`src/rtl/imm_decode_pkg.sv`:
```
// Shared constants for the LEGv8 decode-stage immediate slice:
// format codes, opcode patterns and immediate field positions.
package imm_decode_pkg;

    // Format codes presented on out_fmt
    localparam logic [2:0] FMT_R  = 3'd0;
    localparam logic [2:0] FMT_I  = 3'd1;
    localparam logic [2:0] FMT_D  = 3'd2;
    localparam logic [2:0] FMT_B  = 3'd3;
    localparam logic [2:0] FMT_CB = 3'd4;
    localparam logic [2:0] FMT_IW = 3'd5;

    // B format, 6-bit opcode [31:26]
    localparam logic [5:0]  OP_B    = 6'b000101;
    localparam logic [5:0]  OP_BL   = 6'b100101;
    // CB format, 8-bit opcode [31:24]
    localparam logic [7:0]  OP_CBZ  = 8'b10110100;
    localparam logic [7:0]  OP_CBNZ = 8'b10110101;
    localparam logic [7:0]  OP_BCND = 8'b01010100;
    // IW format, 9-bit opcode [31:23]
    localparam logic [8:0]  OP_MOVZ = 9'b110100101;
    localparam logic [8:0]  OP_MOVK = 9'b111100101;
    // I format, 10-bit opcode [31:22]
    localparam logic [9:0]  OP_ADDI = 10'b1001000100;
    localparam logic [9:0]  OP_SUBI = 10'b1101000100;
    localparam logic [9:0]  OP_ANDI = 10'b1001001000;
    localparam logic [9:0]  OP_ORRI = 10'b1011001000;
    // D format, 11-bit opcode [31:21]
    localparam logic [10:0] OP_LDUR = 11'b11111000010;
    localparam logic [10:0] OP_STUR = 11'b11111000000;
    // R format, 11-bit opcode [31:21]
    localparam logic [10:0] OP_ADD  = 11'b10001011000;
    localparam logic [10:0] OP_SUB  = 11'b11001011000;
    localparam logic [10:0] OP_AND  = 11'b10001010000;
    localparam logic [10:0] OP_ORR  = 11'b10101010000;
    localparam logic [10:0] OP_LSL  = 11'b11010011011;
    localparam logic [10:0] OP_LSR  = 11'b11010011010;
    localparam logic [10:0] OP_BR   = 11'b11010110000;

    // Immediate field positions
    localparam int B_IMM_HI  = 25;
    localparam int B_IMM_LO  = 0;
    localparam int CB_IMM_HI = 23;
    localparam int CB_IMM_LO = 5;
    localparam int IW_IMM_HI = 20;
    localparam int IW_IMM_LO = 5;
    localparam int IW_HW_HI  = 22;
    localparam int IW_HW_LO  = 21;
    localparam int I_IMM_HI  = 21;
    localparam int I_IMM_LO  = 10;
    localparam int D_IMM_HI  = 20;
    localparam int D_IMM_LO  = 12;

endpackage

```
`src/rtl/SignExtender.sv`:
```
// Replicates the top bit of an N-bit field out to the full output width.
module SignExtender #(
    parameter int NUM_IN_BITS  = 9,
    parameter int NUM_OUT_BITS = 64
) (
    input  logic [NUM_IN_BITS-1:0]  din,
    output logic [NUM_OUT_BITS-1:0] dout
);
    assign dout = {{(NUM_OUT_BITS-NUM_IN_BITS){din[NUM_IN_BITS-1]}}, din};
endmodule

```
`src/rtl/imm_decode_field_decode.sv`:
```
// Combinational classifier: matches the opcode (shortest first) and builds
// the DATA_W immediate for the matched format.
module imm_field_decode
    import imm_decode_pkg::*;
#(
    parameter int DATA_W   = 64,
    parameter int INSTR_W  = 32,
    parameter int BR_SHIFT = 2
) (
    input  logic [INSTR_W-1:0] instr,
    output logic [2:0]         fmt,
    output logic               illegal,
    output logic [DATA_W-1:0]  imm
);
    logic [DATA_W-1:0] sext_d, sext_cb, sext_b;
    logic [DATA_W-1:0] zext_iw, zext_i;
    logic [5:0]        iw_shamt;
    logic [5:0]        op6;
    logic [7:0]        op8;
    logic [8:0]        op9;
    logic [9:0]        op10;
    logic [10:0]       op11;
    logic              unused_low_bits;

    // Rd/Rt field carries no immediate information
    assign unused_low_bits = ^instr[4:0];

    assign op6  = instr[31:26];
    assign op8  = instr[31:24];
    assign op9  = instr[31:23];
    assign op10 = instr[31:22];
    assign op11 = instr[31:21];

    SignExtender #(.NUM_IN_BITS(9),  .NUM_OUT_BITS(DATA_W)) u_sext_d (
        .din(instr[D_IMM_HI:D_IMM_LO]), .dout(sext_d));
    SignExtender #(.NUM_IN_BITS(19), .NUM_OUT_BITS(DATA_W)) u_sext_cb (
        .din(instr[CB_IMM_HI:CB_IMM_LO]), .dout(sext_cb));
    SignExtender #(.NUM_IN_BITS(26), .NUM_OUT_BITS(DATA_W)) u_sext_b (
        .din(instr[B_IMM_HI:B_IMM_LO]), .dout(sext_b));

    assign zext_iw  = DATA_W'(instr[IW_IMM_HI:IW_IMM_LO]);
    assign zext_i   = DATA_W'(instr[I_IMM_HI:I_IMM_LO]);
    // hw field selects a 16-bit lane: shift by 0/16/32/48
    assign iw_shamt = {instr[IW_HW_HI:IW_HW_LO], 4'b0000};

    // First-hit opcode match, narrowest opcode field first
    always_comb begin
        fmt     = FMT_R;
        illegal = 1'b0;
        imm     = '0;
        if (op6 == OP_B || op6 == OP_BL) begin
            fmt = FMT_B;
            imm = sext_b << BR_SHIFT;
        end else if (op8 == OP_CBZ || op8 == OP_CBNZ || op8 == OP_BCND) begin
            fmt = FMT_CB;
            imm = sext_cb << BR_SHIFT;
        end else if (op9 == OP_MOVZ || op9 == OP_MOVK) begin
            fmt = FMT_IW;
            imm = zext_iw << iw_shamt;
        end else if (op10 == OP_ADDI || op10 == OP_SUBI ||
                     op10 == OP_ANDI || op10 == OP_ORRI) begin
            fmt = FMT_I;
            imm = zext_i;
        end else if (op11 == OP_LDUR || op11 == OP_STUR) begin
            fmt = FMT_D;
            imm = sext_d;
        end else if (op11 == OP_ADD || op11 == OP_SUB || op11 == OP_AND ||
                     op11 == OP_ORR || op11 == OP_LSL || op11 == OP_LSR ||
                     op11 == OP_BR) begin
            fmt = FMT_R;
            imm = '0;
        end else begin
            illegal = 1'b1;
        end
    end
endmodule

```
`src/rtl/imm_decode_stage.sv`:
```
// Decode-stage register slice: one-entry valid/ready pipe holding the PC,
// format and extended immediate of the captured instruction.
module imm_decode_stage
    import imm_decode_pkg::*;
#(
    parameter int DATA_W   = 64,
    parameter int INSTR_W  = 32,
    parameter int BR_SHIFT = 2
) (
    input  logic               clk,
    input  logic               reset,
    input  logic               in_valid,
    output logic               in_ready,
    input  logic [INSTR_W-1:0] in_instr,
    input  logic [DATA_W-1:0]  in_pc,
    input  logic               flush,
    output logic               out_valid,
    input  logic               out_ready,
    output logic [DATA_W-1:0]  out_pc,
    output logic [DATA_W-1:0]  out_imm,
    output logic [2:0]         out_fmt,
    output logic               out_illegal
);
    logic [2:0]        dec_fmt;
    logic              dec_illegal;
    logic [DATA_W-1:0] dec_imm;
    logic              load;

    imm_field_decode #(
        .DATA_W(DATA_W), .INSTR_W(INSTR_W), .BR_SHIFT(BR_SHIFT)
    ) u_dec (
        .instr(in_instr), .fmt(dec_fmt), .illegal(dec_illegal), .imm(dec_imm)
    );

    // No skid buffer: accept only when empty or being drained this cycle
    assign in_ready = !out_valid || out_ready;
    assign load     = in_valid && in_ready;

    // Slice register: reset > flush > load > drain; otherwise hold
    always_ff @(posedge clk) begin
        if (reset) begin
            out_valid   <= 1'b0;
            out_pc      <= '0;
            out_imm     <= '0;
            out_fmt     <= FMT_R;
            out_illegal <= 1'b0;
        end else if (flush) begin
            out_valid <= 1'b0;
        end else if (load) begin
            out_valid   <= 1'b1;
            out_pc      <= in_pc;
            out_imm     <= dec_imm;
            out_fmt     <= dec_fmt;
            out_illegal <= dec_illegal;
        end else if (out_ready) begin
            out_valid <= 1'b0;
        end
    end
endmodule

```
`config.mk`:
```
export PLATFORM = ihp-sg13g2
export DESIGN_NAME = imm_decode_stage
export DESIGN_NICKNAME = d
export VERILOG_FILES = /design/src/rtl/imm_decode_pkg.sv /design/src/rtl/SignExtender.sv /design/src/rtl/imm_decode_field_decode.sv /design/src/rtl/imm_decode_stage.sv
export SDC_FILE = /design/constraint.sdc
export NUM_CORES = 1
export LEC_CHECK = 0
export ABC_AREA = 1
export BUFFER_PORTS_ARGS = -buffer_cell sg13g2_buf_2
export CORE_AREA = 24 24 188 191
export CTS_BUF_LIST = sg13g2_buf_16
export DETAILED_ROUTE_END_ITERATION = 10
export DIE_AREA = 0 0 212 215
export HOLD_SLACK_MARGIN = 0.1
export PLACE_DENSITY = 0.75
export SYNTH_ARGS = -nofsm -noshare
export SYNTH_HDL_FRONTEND = slang
export SYNTH_SLANG_ARGS = --single-unit
```
`constraint.sdc`:
```
create_clock -name clk -period 2.6 [get_ports clk]
set_input_delay 0.65 -clock clk [delete_from_list [all_inputs] [get_ports clk]]
set_output_delay 0.65 -clock clk [all_outputs]
set_load 0.02 [all_outputs]
```
; Yosys cells after proc, flatten, opt, wreduce, memory -nomap -nowiden
; Cells that the tools add are included.
[totals]
ff_bits = 133
input_bits = 101
output_inout_bits = 134
[classes]
shift = 1
bitwise = 1
n_eq_ne = 20
n_mux = 18
reduce_logical = 20
[ops]
columns = operator, n
row1 = two-way mux 64 bit, 5
row2 = equality test 11 bit (second input constant), 9
row3 = << shifter 16 x 6 -> 64 bit, 1
row4 = equality test 10 bit (second input constant), 4
row5 = equality test 9 bit (second input constant), 2
row6 = equality test 8 bit (second input constant), 2
row7 = logical OR 1 bit, 15
row8 = two-way mux 3 bit, 4
row9 = equality test 8 x 7 -> 1 bit (second input constant), 1
row10 = two-way mux 1 bit, 8
row11 = equality test 6 x 3 -> 1 bit (second input constant), 1
row12 = equality test 6 bit (second input constant), 1
row13 = two-way mux 2 bit, 1
row14 = AND reduction 2 bit, 1
row15 = nonzero test 2 bit, 1
row16 = OR reduction 2 bit, 1
row17 = logical AND 1 bit, 1
row18 = logical NOT 1 bit, 1
row19 = inverter 1 bit, 1

; Logic depth before layout (Yosys ltp)
; Gate-level depths: netlist (run 1).
[depth]
word_depth = 13
depth_mapped = 13
depth_no_buf = 10

; Hierarchy
; Synthesis (run 1) repeated with hierarchy kept, for this count alone.
[unflattened]
hier_cells = 1604
area_unflattened_um2 = 19620.9
[by_module_without_submodules]
columns = mod, n_inst, area_each_um2, cells_per_inst
row1 = imm_decode_stage, 1, 13252.4, 861
row2 = imm_field_decode, 1, 4975.1, 551
row3 = SignExtender, 3, 464.5, 64

; Worst setup path after synthesis (run 1)
; No wires, ideal clock.
[synth_timing]
kind = input-to-reg
start = input in_instr[24]
end = register out_imm[2]
required_ns = 2.481
stages = 13
setup_slack_ns = 1.042
n_path_buf = 4
t_arrival_ns = 1.439
setup_time_ns = 0.119
cell_sequence = buf_8 > nor2_2 > nand2_2 > nor2_2 > buf_8 > nand2_2 > buf_4 > nor2_2 > buf_8 > nand2_2 > o21ai_1 > nor2_1 > nor2_2
[synth_via]
elab_chain_cells = 8
[synth_lines]
columns = item, line_no
row1 = "start, declared", imm_decode_stage.sv:14  ; input logic [INSTR_W-1:0] in_instr,
row2 = equality test 10 bit, imm_decode_field_decode.sv:60  ; end else if (op10 == OP_ADDI || op10 == OP_SUBI ||
row3 = logical OR 1 bit (2 in series), imm_decode_field_decode.sv:60
row4 = logical OR 1 bit, imm_decode_field_decode.sv:61  ; op10 == OP_ANDI || op10 == OP_ORRI) begin
row5 = two-way mux 64 bit, imm_decode_field_decode.sv:60
row6 = two-way mux 64 bit, imm_decode_field_decode.sv:57  ; end else if (op9 == OP_MOVZ || op9 == OP_MOVK) begin
row7 = two-way mux 64 bit (*), imm_decode_field_decode.sv:54  ; end else if (op8 == OP_CBZ || op8 == OP_CBNZ || op8 == OP_BCND) begin
row8 = two-way mux 64 bit (*), imm_decode_field_decode.sv:51  ; if (op6 == OP_B || op6 == OP_BL) begin
row9 = "end signal, assigned", imm_decode_stage.sv:52  ; out_imm <= dec_imm;
row10 = "end, declared", imm_decode_stage.sv:20  ; output logic [DATA_W-1:0] out_imm,
; Every way passes the cells marked *; elsewhere a longest branch is shown, timed or not.
; A chain may end at the register's enable or synchronous reset.

; Worst setup path after layout (run 1)
[layout_timing]
start = input in_valid
end = register out_imm[33]
[layout_via]
elab_chain_cells = 2
[layout_lines]
columns = item, line_no
row1 = "start, declared", imm_decode_stage.sv:12  ; input logic in_valid,
row2 = logical AND 1 bit, imm_decode_stage.sv:37  ; assign load = in_valid && in_ready;
row3 = AND reduction 2 bit (no source line), -
; No other way between the ends.

==> results of run 1 <==
[cells in the mapped netlist, drive strengths merged]
cell    number
o21ai      143
nor3        21
nand2b       2
buf         63
inv         99
nand3       26
tiehi        1
nand2       66
nand4        2
nor2        88
a21oi      161
nor2b        6
dfrbpq     133
a22oi        5
[report_power, final]
group          total (W)  switching [W]  internal [W]
combinational   0.000516       0.000341      0.000175
sequential       0.00297      0.0000418       0.00293
clock            0.00365       0.000917       0.00273
total            0.00713        0.00130       0.00583
[logic make-up after synthesis]
family | Yosys count
flip-flops | 133
AO/OA/AOI/OAI | 309
AND/OR/NAND/NOR | 211
other | 1
buffers and inverters | 162
[registers in the layout, summed over array words and instances, names as in the netlist]
name	cells
out_pc	64
out_illegal	1
out_fmt	3
out_imm	64
out_valid	1
[area by class of cell]
class / instances / area (sq um) / share of cell area [%]
tie: 133 / 965.3 / 5.427
sequential: 133 / 6516 / 36.64
clock buffer: 49 / 2223 / 12.50
timing repair buffer: 315 / 2714 / 15.26
inverter: 99 / 555.2 / 3.122
clock inverter: 5 / 27.22 / 0.1530
multi-input combinational: 520 / 4785 / 26.90
[worst min-delay path by stage]
| stage | end | slack (ns) |
|---|---|---|
| 2_1_floorplan | out_pc[6] | 0.32 |
| 3_3_place_gp | out_pc[57] | 0.27 |
| 3_5_place_dp | out_pc[58] | 0.28 |
| 4_1_cts | out_pc[58] | 0.29 |
| 5_1_grt | out_pc[56] | 0.30 |
| 6_report | out_pc[55] | 0.28 |
[through the flow]
stage / hold WS, ns / instance area [sq um] / std cells
3_3_place_gp: 0.2745 / 15530 / 1200
6_report: 0.2826 / 17780 / 1254
3_5_place_dp: 0.2776 / 15530 / 1200
4_1_cts: 0.2851 / 17780 / 1254
5_1_grt: 0.3025 / 17780 / 1254
2_1_floorplan: 0.3250 / 13580 / 948
[worst max-delay path: stages]
cell     delay, ns
buf_2         0.06
nor2b_1       0.12
nand2_2       0.14
inv_2         0.07
buf_1         0.16
buf_1         0.20
buf_1         0.21
buf_1         0.22
o21ai_1       0.13
a21oi_2       0.08
[layer usage]
layer | GRT usage, % | vias up | share of wire (%)
Metal1 | - | 3555 | -
Metal2 | 23.15 | 3157 | 48
Metal3 | 17.38 | 204 | 49
Metal4 | 0.1955 | 9 | 3.6
Metal5 | 0 | - | 0.21
[cell usage in the layout (no fill, tap or decap)]
master,netlist,routed
a21oi_2,40,40
nor3_1,20,20
o21ai_1,143,143
a22oi_1,5,5
inv_2,6,6
nand3_1,26,26
nor2_2,14,14
nor3_2,1,1
buf_16,4,49
nand2_2,16,16
nor2_1,74,74
tiehi,1,133
nand4_1,2,2
buf_2,8,236
inv_4,1,1
buf_1,40,79
nand2_1,50,50
nand2b_1,2,2
a21oi_1,121,121
dfrbpq_1,133,133
nor2b_1,6,6
inv_1,92,97
==> flow_metrics.tcl, run 1 <==
set metrics [dict create \
    seq_area_frac_synth_pct 51.63 \
    post-cts-setup-buffer-count 0 \
    worst-endpoint-arrival_ns 2.05 \
    drt_iter0_drc 487 \
    numCtsBuffers 49 \
    timing.rr.end "out_imm[33]" \
    drt-vias-per-instance 5.522 \
    r2r_start "out_valid" \
    grt_max_degree 17 \
    setup-tns-final_ns 0 \
    path_clk_slew_ns 0.02 \
    relSlewSlack_pct 88.13 \
    final_nets 1352 \
    drt_pass1_iterations 5 \
    tritoncts "done" \
    synthMuxAreaShare_pct 0 \
    hp-class "flip-flop to flip-flop" \
    grt_overflow 0 \
    finalHoldViolCount 0 \
    hold_start "out_pc[55]" \
    crit_type "input port to flip-flop" \
    cp-endpoint "out_imm[33]" \
    taps 0 \
    post_cts_resized 0 \
    hold_depth 2 \
    min_period_ns 1.884 \
    clkSinkCount 133 \
    cts-root-buf "buf_16" \
    synth_xor_area_share_pct 0 \
    wl_metal4_mm 1.269 \
    vias 6925 \
    synth_top_area_share_pct 51.63 \
    place.gp.congestion 0.6182 \
    ant_nets 0 \
    hpwlAfterDp_mm 27.78 \
    cp-end-kind "flip-flop" \
    holdBufCountCts 0 \
    netlist_top_cells_area "dfrbpq_1 (52%), o21ai_1 (10%), a21oi_1 (8.7%), a21oi_2 (4.6%), nor2_1 (4.3%)" \
    fin_util_pct 66.85 \
    yosys.area_share.simple_pct 13.90 \
    area_growth_pct 40.91 \
    p_per_area_nw_per_um2 401.1 \
    syn-cell-area_sq_um 12620 \
    post-place-ws_ns 0.4670 \
    status "finished with violations" \
    reg2reg_depth 9 \
    clock_latency_ns 0.30 \
    synth_compound_area_share_pct 24.01 \
    portBuffers 234 \
    grt_pass1_wl_mm 50.72 \
    yosysTopAreaCell "dfrbpq_1" \
    r2r_setup_slack_ns 1.01 \
    setup_viol 0 \
    start_util_pct 47.44 \
    drv_fanout 1 \
    power_w 0.007133 \
    die_area_sq_um 45580 \
    crit_fanout 8 \
    syn_inst 816 \
    fmax_mhz 530.9 \
    start_kind "input port" \
    maxCapViolations 0 \
    violations "fanout limit" \
    die_h_microns 215 \
    row_count 43 \
    p_leak_nw 692.3 \
    drive_gt1_share_pct 28.95 \
    antenna_found_initial 0 \
    worst_pin_slew_ns 0.2977 \
    synth_cell_type_count 24 \
    num-fill-cells 1295 \
    h-tree-depth 5 \
    setup_ws_ns 0.7163 \
    finalMaxSlewViolations 0 \
    period_share_pct 72.45 \
    fin_skew_ns 0.01369 \
    fp.dieW_microns 212 \
    synth_comb_area_leader "compound AO/OA/AOI/OAI gates" \
    ctsLongestPathBuffers 3 \
    yosysWarnings 1 \
    wl_metal2_mm 16.79 \
    peakVddDrop_uv 4262 \
    wl_metal3_mm 17.18 \
    critPathLaunch "in_valid" \
    grt_usage_pct 10.02 \
    wire_per_inst_microns 28.16 \
    core_region_area_sq_um 26600 \
    ys_ff_latch 133 \
    required_ns 2.77 \
    rsz0062_at_grt "no" \
    antennaDiodeCount 0 \
    first_global_vias 6972 \
    drt-total-wl_mm 35.31 \
    route.detailed.drc 0 \
    boundaryPins 235 \
    avgSynthCellArea_sq_um 15.47 \
]
Power figures use the tool's default switching activity.
==> inputs of run 2 (changes only) <==
PLACE_DENSITY = 0.78   (was 0.75)
clock period = 1.7 ns   (was 2.6 ns; I/O delays follow)
==> run 2 against run 1 <==
The flow still finishes with violations (fanout limit). Register-to-register slack got worse by 0.76 ns. Final cell count up 1.6%. Setup slack worse by 0.51 ns. Clock power grew 53%. Hold slack better by 0.0013 ns. Total power grew 53%. Routed wire length is 4.3% higher. Global-route usage is 0.52 points higher. Die area did not move. Largest power group unchanged.
==> flow_metrics.tcl, run 2 (synthesized netlist as in run 1, its figures left out) <==
set metrics [dict create \
    status "finished with violations" \
    violations "fanout limit" \
    path_clk_slew_ns 0.02 \
    worst_path_most_repeated_cell "buf_1" \
    ctsLongestPathBuffers 3 \
    dp.cells 1220 \
    relSlewSlack_pct 86.47 \
    period_share_pct 87.72 \
    final_cell_mix "buf_2 (245), o21ai_1 (143), dfrbpq_1 (133), tiehi (133), a21oi_1 (121)" \
    tritoncts "done" \
    num-fill-cells 1258 \
    largest_registers "out_imm (64), out_pc (64), out_fmt (3)" \
    start_util_pct 47.44 \
    path_buf_inv 6 \
    setup-tns-final_ns 0 \
    grt_usage_pct 10.54 \
    grt_overflow 0 \
    row_count 43 \
    final_nets 1372 \
    critical-path-top-delay-family "buffers and inverters" \
    taps 0 \
    post-cts-setup-buffer-count 0 \
    p_leak_nw 687.7 \
    grt_pass1_wl_mm 53.42 \
    fp.dieW_microns 212 \
    fmax_mhz 670.6 \
    area_growth_pct 42.58 \
    cts-root-buf "buf_16" \
    wl_metal2_mm 17.93 \
    slowest_stage "buf_1" \
    holdBufCountCts 0 \
    worst-endpoint-arrival_ns 1.64 \
    cp-end-kind "flip-flop" \
    antenna_found_initial 0 \
    hp-class "flip-flop to flip-flop" \
    first_global_vias 7087 \
    antennaDiodeCount 0 \
    fin_cells 1274 \
    clkSinkCount 133 \
    wire_per_inst_microns 28.91 \
    mostFrequentLayoutCell "buf_2" \
    fin_skew_ns 0.02157 \
    place.gp.congestion 0.6270 \
    ant_nets 0 \
    vias 7180 \
    finalHoldViolCount 0 \
    hpwlAfterDp_mm 28.31 \
    finalMaxSlewViolations 0 \
    drv_fanout 1 \
    boundaryPins 235 \
    crit_fanout 8 \
    cpPeakStageDelay_ns 0.18 \
    area.sequential_sq_um 6516 \
    rsz0062_at_grt "no" \
    timing.critical_path.cells "buf_2 -> inv_1 -> nand2_1 -> nand2_2 -> buf_1 -> buf_1 -> buf_2 -> buf_1 -> o21ai_1 -> a21oi_1" \
    portBuffers 234 \
    grt_max_degree 17 \
    setup_viol 0 \
    peakVddDrop_uv 11330 \
    start_kind "input port" \
    clock_latency_ns 0.29 \
    crit_type "input port to flip-flop" \
    h-tree-depth 5 \
    drive_gt1_share_pct 29.43 \
    maxCapViolations 0 \
    die_h_microns 215 \
    wl_metal4_mm 1.619 \
    route.detailed.drc 0 \
    post_cts_resized 0 \
    p_per_area_nw_per_um2 607.5 \
    wl_metal3_mm 17.28 \
    drt_pass1_iterations 5 \
    drt-vias-per-instance 5.636 \
    multi_input_area_sq_um 4785 \
    die_area_sq_um 45580 \
    min_period_ns 1.491 \
    required_ns 1.85 \
    worst_pin_slew_ns 0.3394 \
    drt-total-wl_mm 36.84 \
    hold-worst-slack_ns 0.2838 \
    numCtsBuffers 49 \
    drt_iter0_drc 490 \
    core_region_area_sq_um 26600 \
]
run 2: changes by cell type in the layout (fill, tap and decap cells not counted), sizes merged:
cell  previous run  this run
buf            364       384
run 2: worst paths after layout:
check	start	end	slack (ns)	cells past startpoint
setup / recovery	out_ready	out_pc[45]	0.21	10
hold / removal	out_pc[23]	out_pc[23]	0.28	2
setup reg to reg	out_valid	out_pc[45]	0.25	8
hold reg to reg	out_pc[23]	out_pc[23]	0.28	2
run 2: area by class of cell:
cell class / count / area share [%]
multi-input combinational: 520 / 26.59
timing repair buffer: 335 / 16.25
clock buffer: 49 / 12.35
tie: 133 / 5.364
clock inverter: 5 / 0.1512
inverter: 99 / 3.085
sequential: 133 / 36.21
run 2: worst min-delay path, delay by kind of cell (launching register included):
family          cells  cell delay, ns
flops               1            0.17
buf+inv             1            0.03
compound gates      1            0.05
run 2: where the power goes:
group,internal [W],switching [W]
sequential,0.00448,0.0000646
combinational,0.000276,0.000535
clock,0.00417,0.00140
run 2: per-layer routing:
| metal | up-vias | track usage (%) | part of all wire (%) |
|---|---|---|---|
| Metal5 | - | 0 | 0.016 |
| Metal4 | 2 | 0.1466 | 4.4 |
| Metal3 | 296 | 17.20 | 47 |
| Metal2 | 3283 | 25.80 | 49 |
| Metal1 | 3599 | - | - |
run 2: metrics by stage:
| stage | util (%) | power [W] | instance area (sq um) | setup slack, ns |
|---|---|---|---|---|
| 2_1_floorplan | - | 0.004989 | 13580 | 0.3672 |
| 6_report | 67.64 | 0.01093 | 18000 | 0.2088 |
| 3_5_place_dp | 59.18 | 0.005353 | 15750 | 0.06771 |
| 4_1_cts | 67.64 | 0.01094 | 18000 | 0.2850 |
| 3_3_place_gp | 59.18 | 0.005334 | 15750 | 0.1270 |
| 5_1_grt | 67.64 | 0.01122 | 18000 | 0.1928 |
==> inputs of run 3 (changes only) <==
CORE_AREA = 22 22 166 312   (was 24 24 188 191)
DIE_AREA = 0 0 188 334   (was 0 0 212 215)
PLACE_DENSITY = 0.73   (was 0.78)
SYNTH_HIERARCHICAL = 1   (was unset)
==> run 3 against run 2 <==
The flow still finishes with violations (fanout limit). Global-route usage decreased by 1.5 points. Die area is 38% higher. Non-clock buffer count increased by 82. Routed wire length increased by 15%. Setup slack better by 0.11 ns. Sequential share of layout area is 8.7 points lower. Flip-flop and latch count stayed put. Hold slack improved by 0.040 ns.
==> flow_metrics.tcl, run 3 <==
set metrics [dict create \
    status "finished with violations" \
    violations "fanout limit" \
    drt_iter0_drc 434 \
    finalMaxSlewViolations 0 \
    wire_per_inst_microns 21.96 \
    final_cell_mix "nand2_1 (334), buf_2 (255), nor2b_1 (198), nand3_1 (182), inv_1 (158)" \
    h-tree-depth 5 \
    tritoncts "done" \
    hp-class "input port to flip-flop" \
    p_per_area_nw_per_um2 475.0 \
    finalHoldViolCount 0 \
    route.detailed.drc 0 \
    hpwlAfterDp_mm 34.09 \
    grt_max_degree 17 \
    worst_pin_slew_ns 0.2476 \
    start_util_pct 47.52 \
    slowest_stage "buf_1" \
    clock_latency_ns 0.29 \
    cts-root-buf "buf_16" \
    area_growth_pct 21.00 \
    largest_registers "out_imm (64), out_pc (64), out_fmt (3)" \
    syn-cell-area_sq_um 19590 \
    cp-end-kind "flip-flop" \
    avgSynthCellArea_sq_um 12.24 \
    post_cts_resized 0 \
    setup_ws_ns 0.3152 \
    cpPeakStageDelay_ns 0.16 \
    portBuffers 234 \
    boundaryPins 235 \
    grt_pass1_wl_mm 64.62 \
    crit_fanout 8 \
    drt-vias-per-instance 4.958 \
    hold_depth 3 \
    ant_nets 0 \
    row_count 76 \
    syn_inst 1600 \
    mostFrequentLayoutCell "nand2_1" \
    core_region_area_sq_um 41230 \
    holdBufCountCts 0 \
    period_share_pct 81.46 \
    setup_viol 0 \
    place.gp.congestion 0.5875 \
    start_kind "input port" \
    vias 9550 \
    peakVddDrop_uv 12990 \
    die_area_sq_um 62790 \
    numCtsBuffers 49 \
    required_ns 1.85 \
    first_global_vias 9888 \
    antennaDiodeCount 0 \
    p_leak_nw 1253 \
    reg2reg_depth 7 \
    path_clk_slew_ns 0.02 \
    relSlewSlack_pct 90.13 \
    drt-total-wl_mm 42.30 \
    drt_pass1_iterations 4 \
    antenna_found_initial 0 \
    drive_gt1_share_pct 26.74 \
    grt_overflow 0 \
    die_h_microns 334 \
    clkSinkCount 133 \
    fp.dieW_microns 188 \
    maxCapViolations 0 \
    min_period_ns 1.385 \
    setup-tns-final_ns 0 \
    post-place-ws_ns 0.03819 \
    crit_type "input port to flip-flop" \
    yosysWarnings 7 \
    drv_fanout 1 \
    timing.critical_path.cells "buf_2 -> nor2_1 -> nand3b_1 -> nor2_2 -> buf_2 -> buf_1 -> a21oi_1 -> nand3_1 -> inv_1 -> nand3_1 -> nand2_1 -> nor2b_1" \
    grt_usage_pct 9.057 \
    fin_skew_ns 0.01357 \
    post-cts-setup-buffer-count 0 \
    fmax_mhz 722.2 \
    ctsLongestPathBuffers 3 \
    rsz0062_at_grt "no" \
    taps 0 \
    worst-endpoint-arrival_ns 1.54 \
    final_nets 2024 \
    power_w 0.01126 \
]
run 3: final timing paths:
kind	start	end	slack [ns]
setup / recovery	in_instr[23]	out_imm[61]	0.32
hold / removal	in_valid	out_valid	0.32
setup reg to reg	out_valid	out_pc[60]	0.57
hold reg to reg	out_imm[21]	out_imm[21]	0.35
run 3: area by class of cell:
class / count / area, sq um
clock buffers: 49 / 2223
clock inverters: 5 / 27.22
fillers: 2403 / 17520
inverters: 163 / 934.4
multi-input cells: 1026 / 9284
flip-flops and latches: 133 / 6516
tie cells: 133 / 965.3
repair buffers: 417 / 3758
run 3: stage by stage:
step	area [sq um]	utilization (%)	cells	hold WS [ns]
floorplan	20550	-	1732	0.3906
global placement	21460	52.04	1872	0.3381
detailed placement	21460	52.04	1872	0.3389
CTS	23710	57.50	1926	0.3065
global route	23710	57.50	1926	0.2784
finish	23710	57.50	1926	0.3236
run 3: per-layer routing:
| layer | GRT usage, % | up-vias | routed length [microns] |
|---|---|---|---|
| Metal5 | 0 | - | 33 |
| Metal4 | 0.05683 | 4 | 1055 |
| Metal3 | 16.11 | 198 | 21190 |
| Metal2 | 20.48 | 4070 | 20020 |
| Metal1 | - | 5278 | - |
run 3: power by group:
part | internal [W] | switching, W | total [W]
combinational | 0.000550 | 0.000610 | 0.00116
sequential | 0.00448 | 0.0000584 | 0.00453
clock | 0.00417 | 0.00139 | 0.00557
total | 0.00920 | 0.00206 | 0.0113
run 3: critical path, delay by kind of cell:
| kind | cells | cell delay, ns |
|---|---|---|
| buf+inv | 4 | 0.44 |
| compound gates | 1 | 0.09 |
| simple gates | 7 | 0.60 |
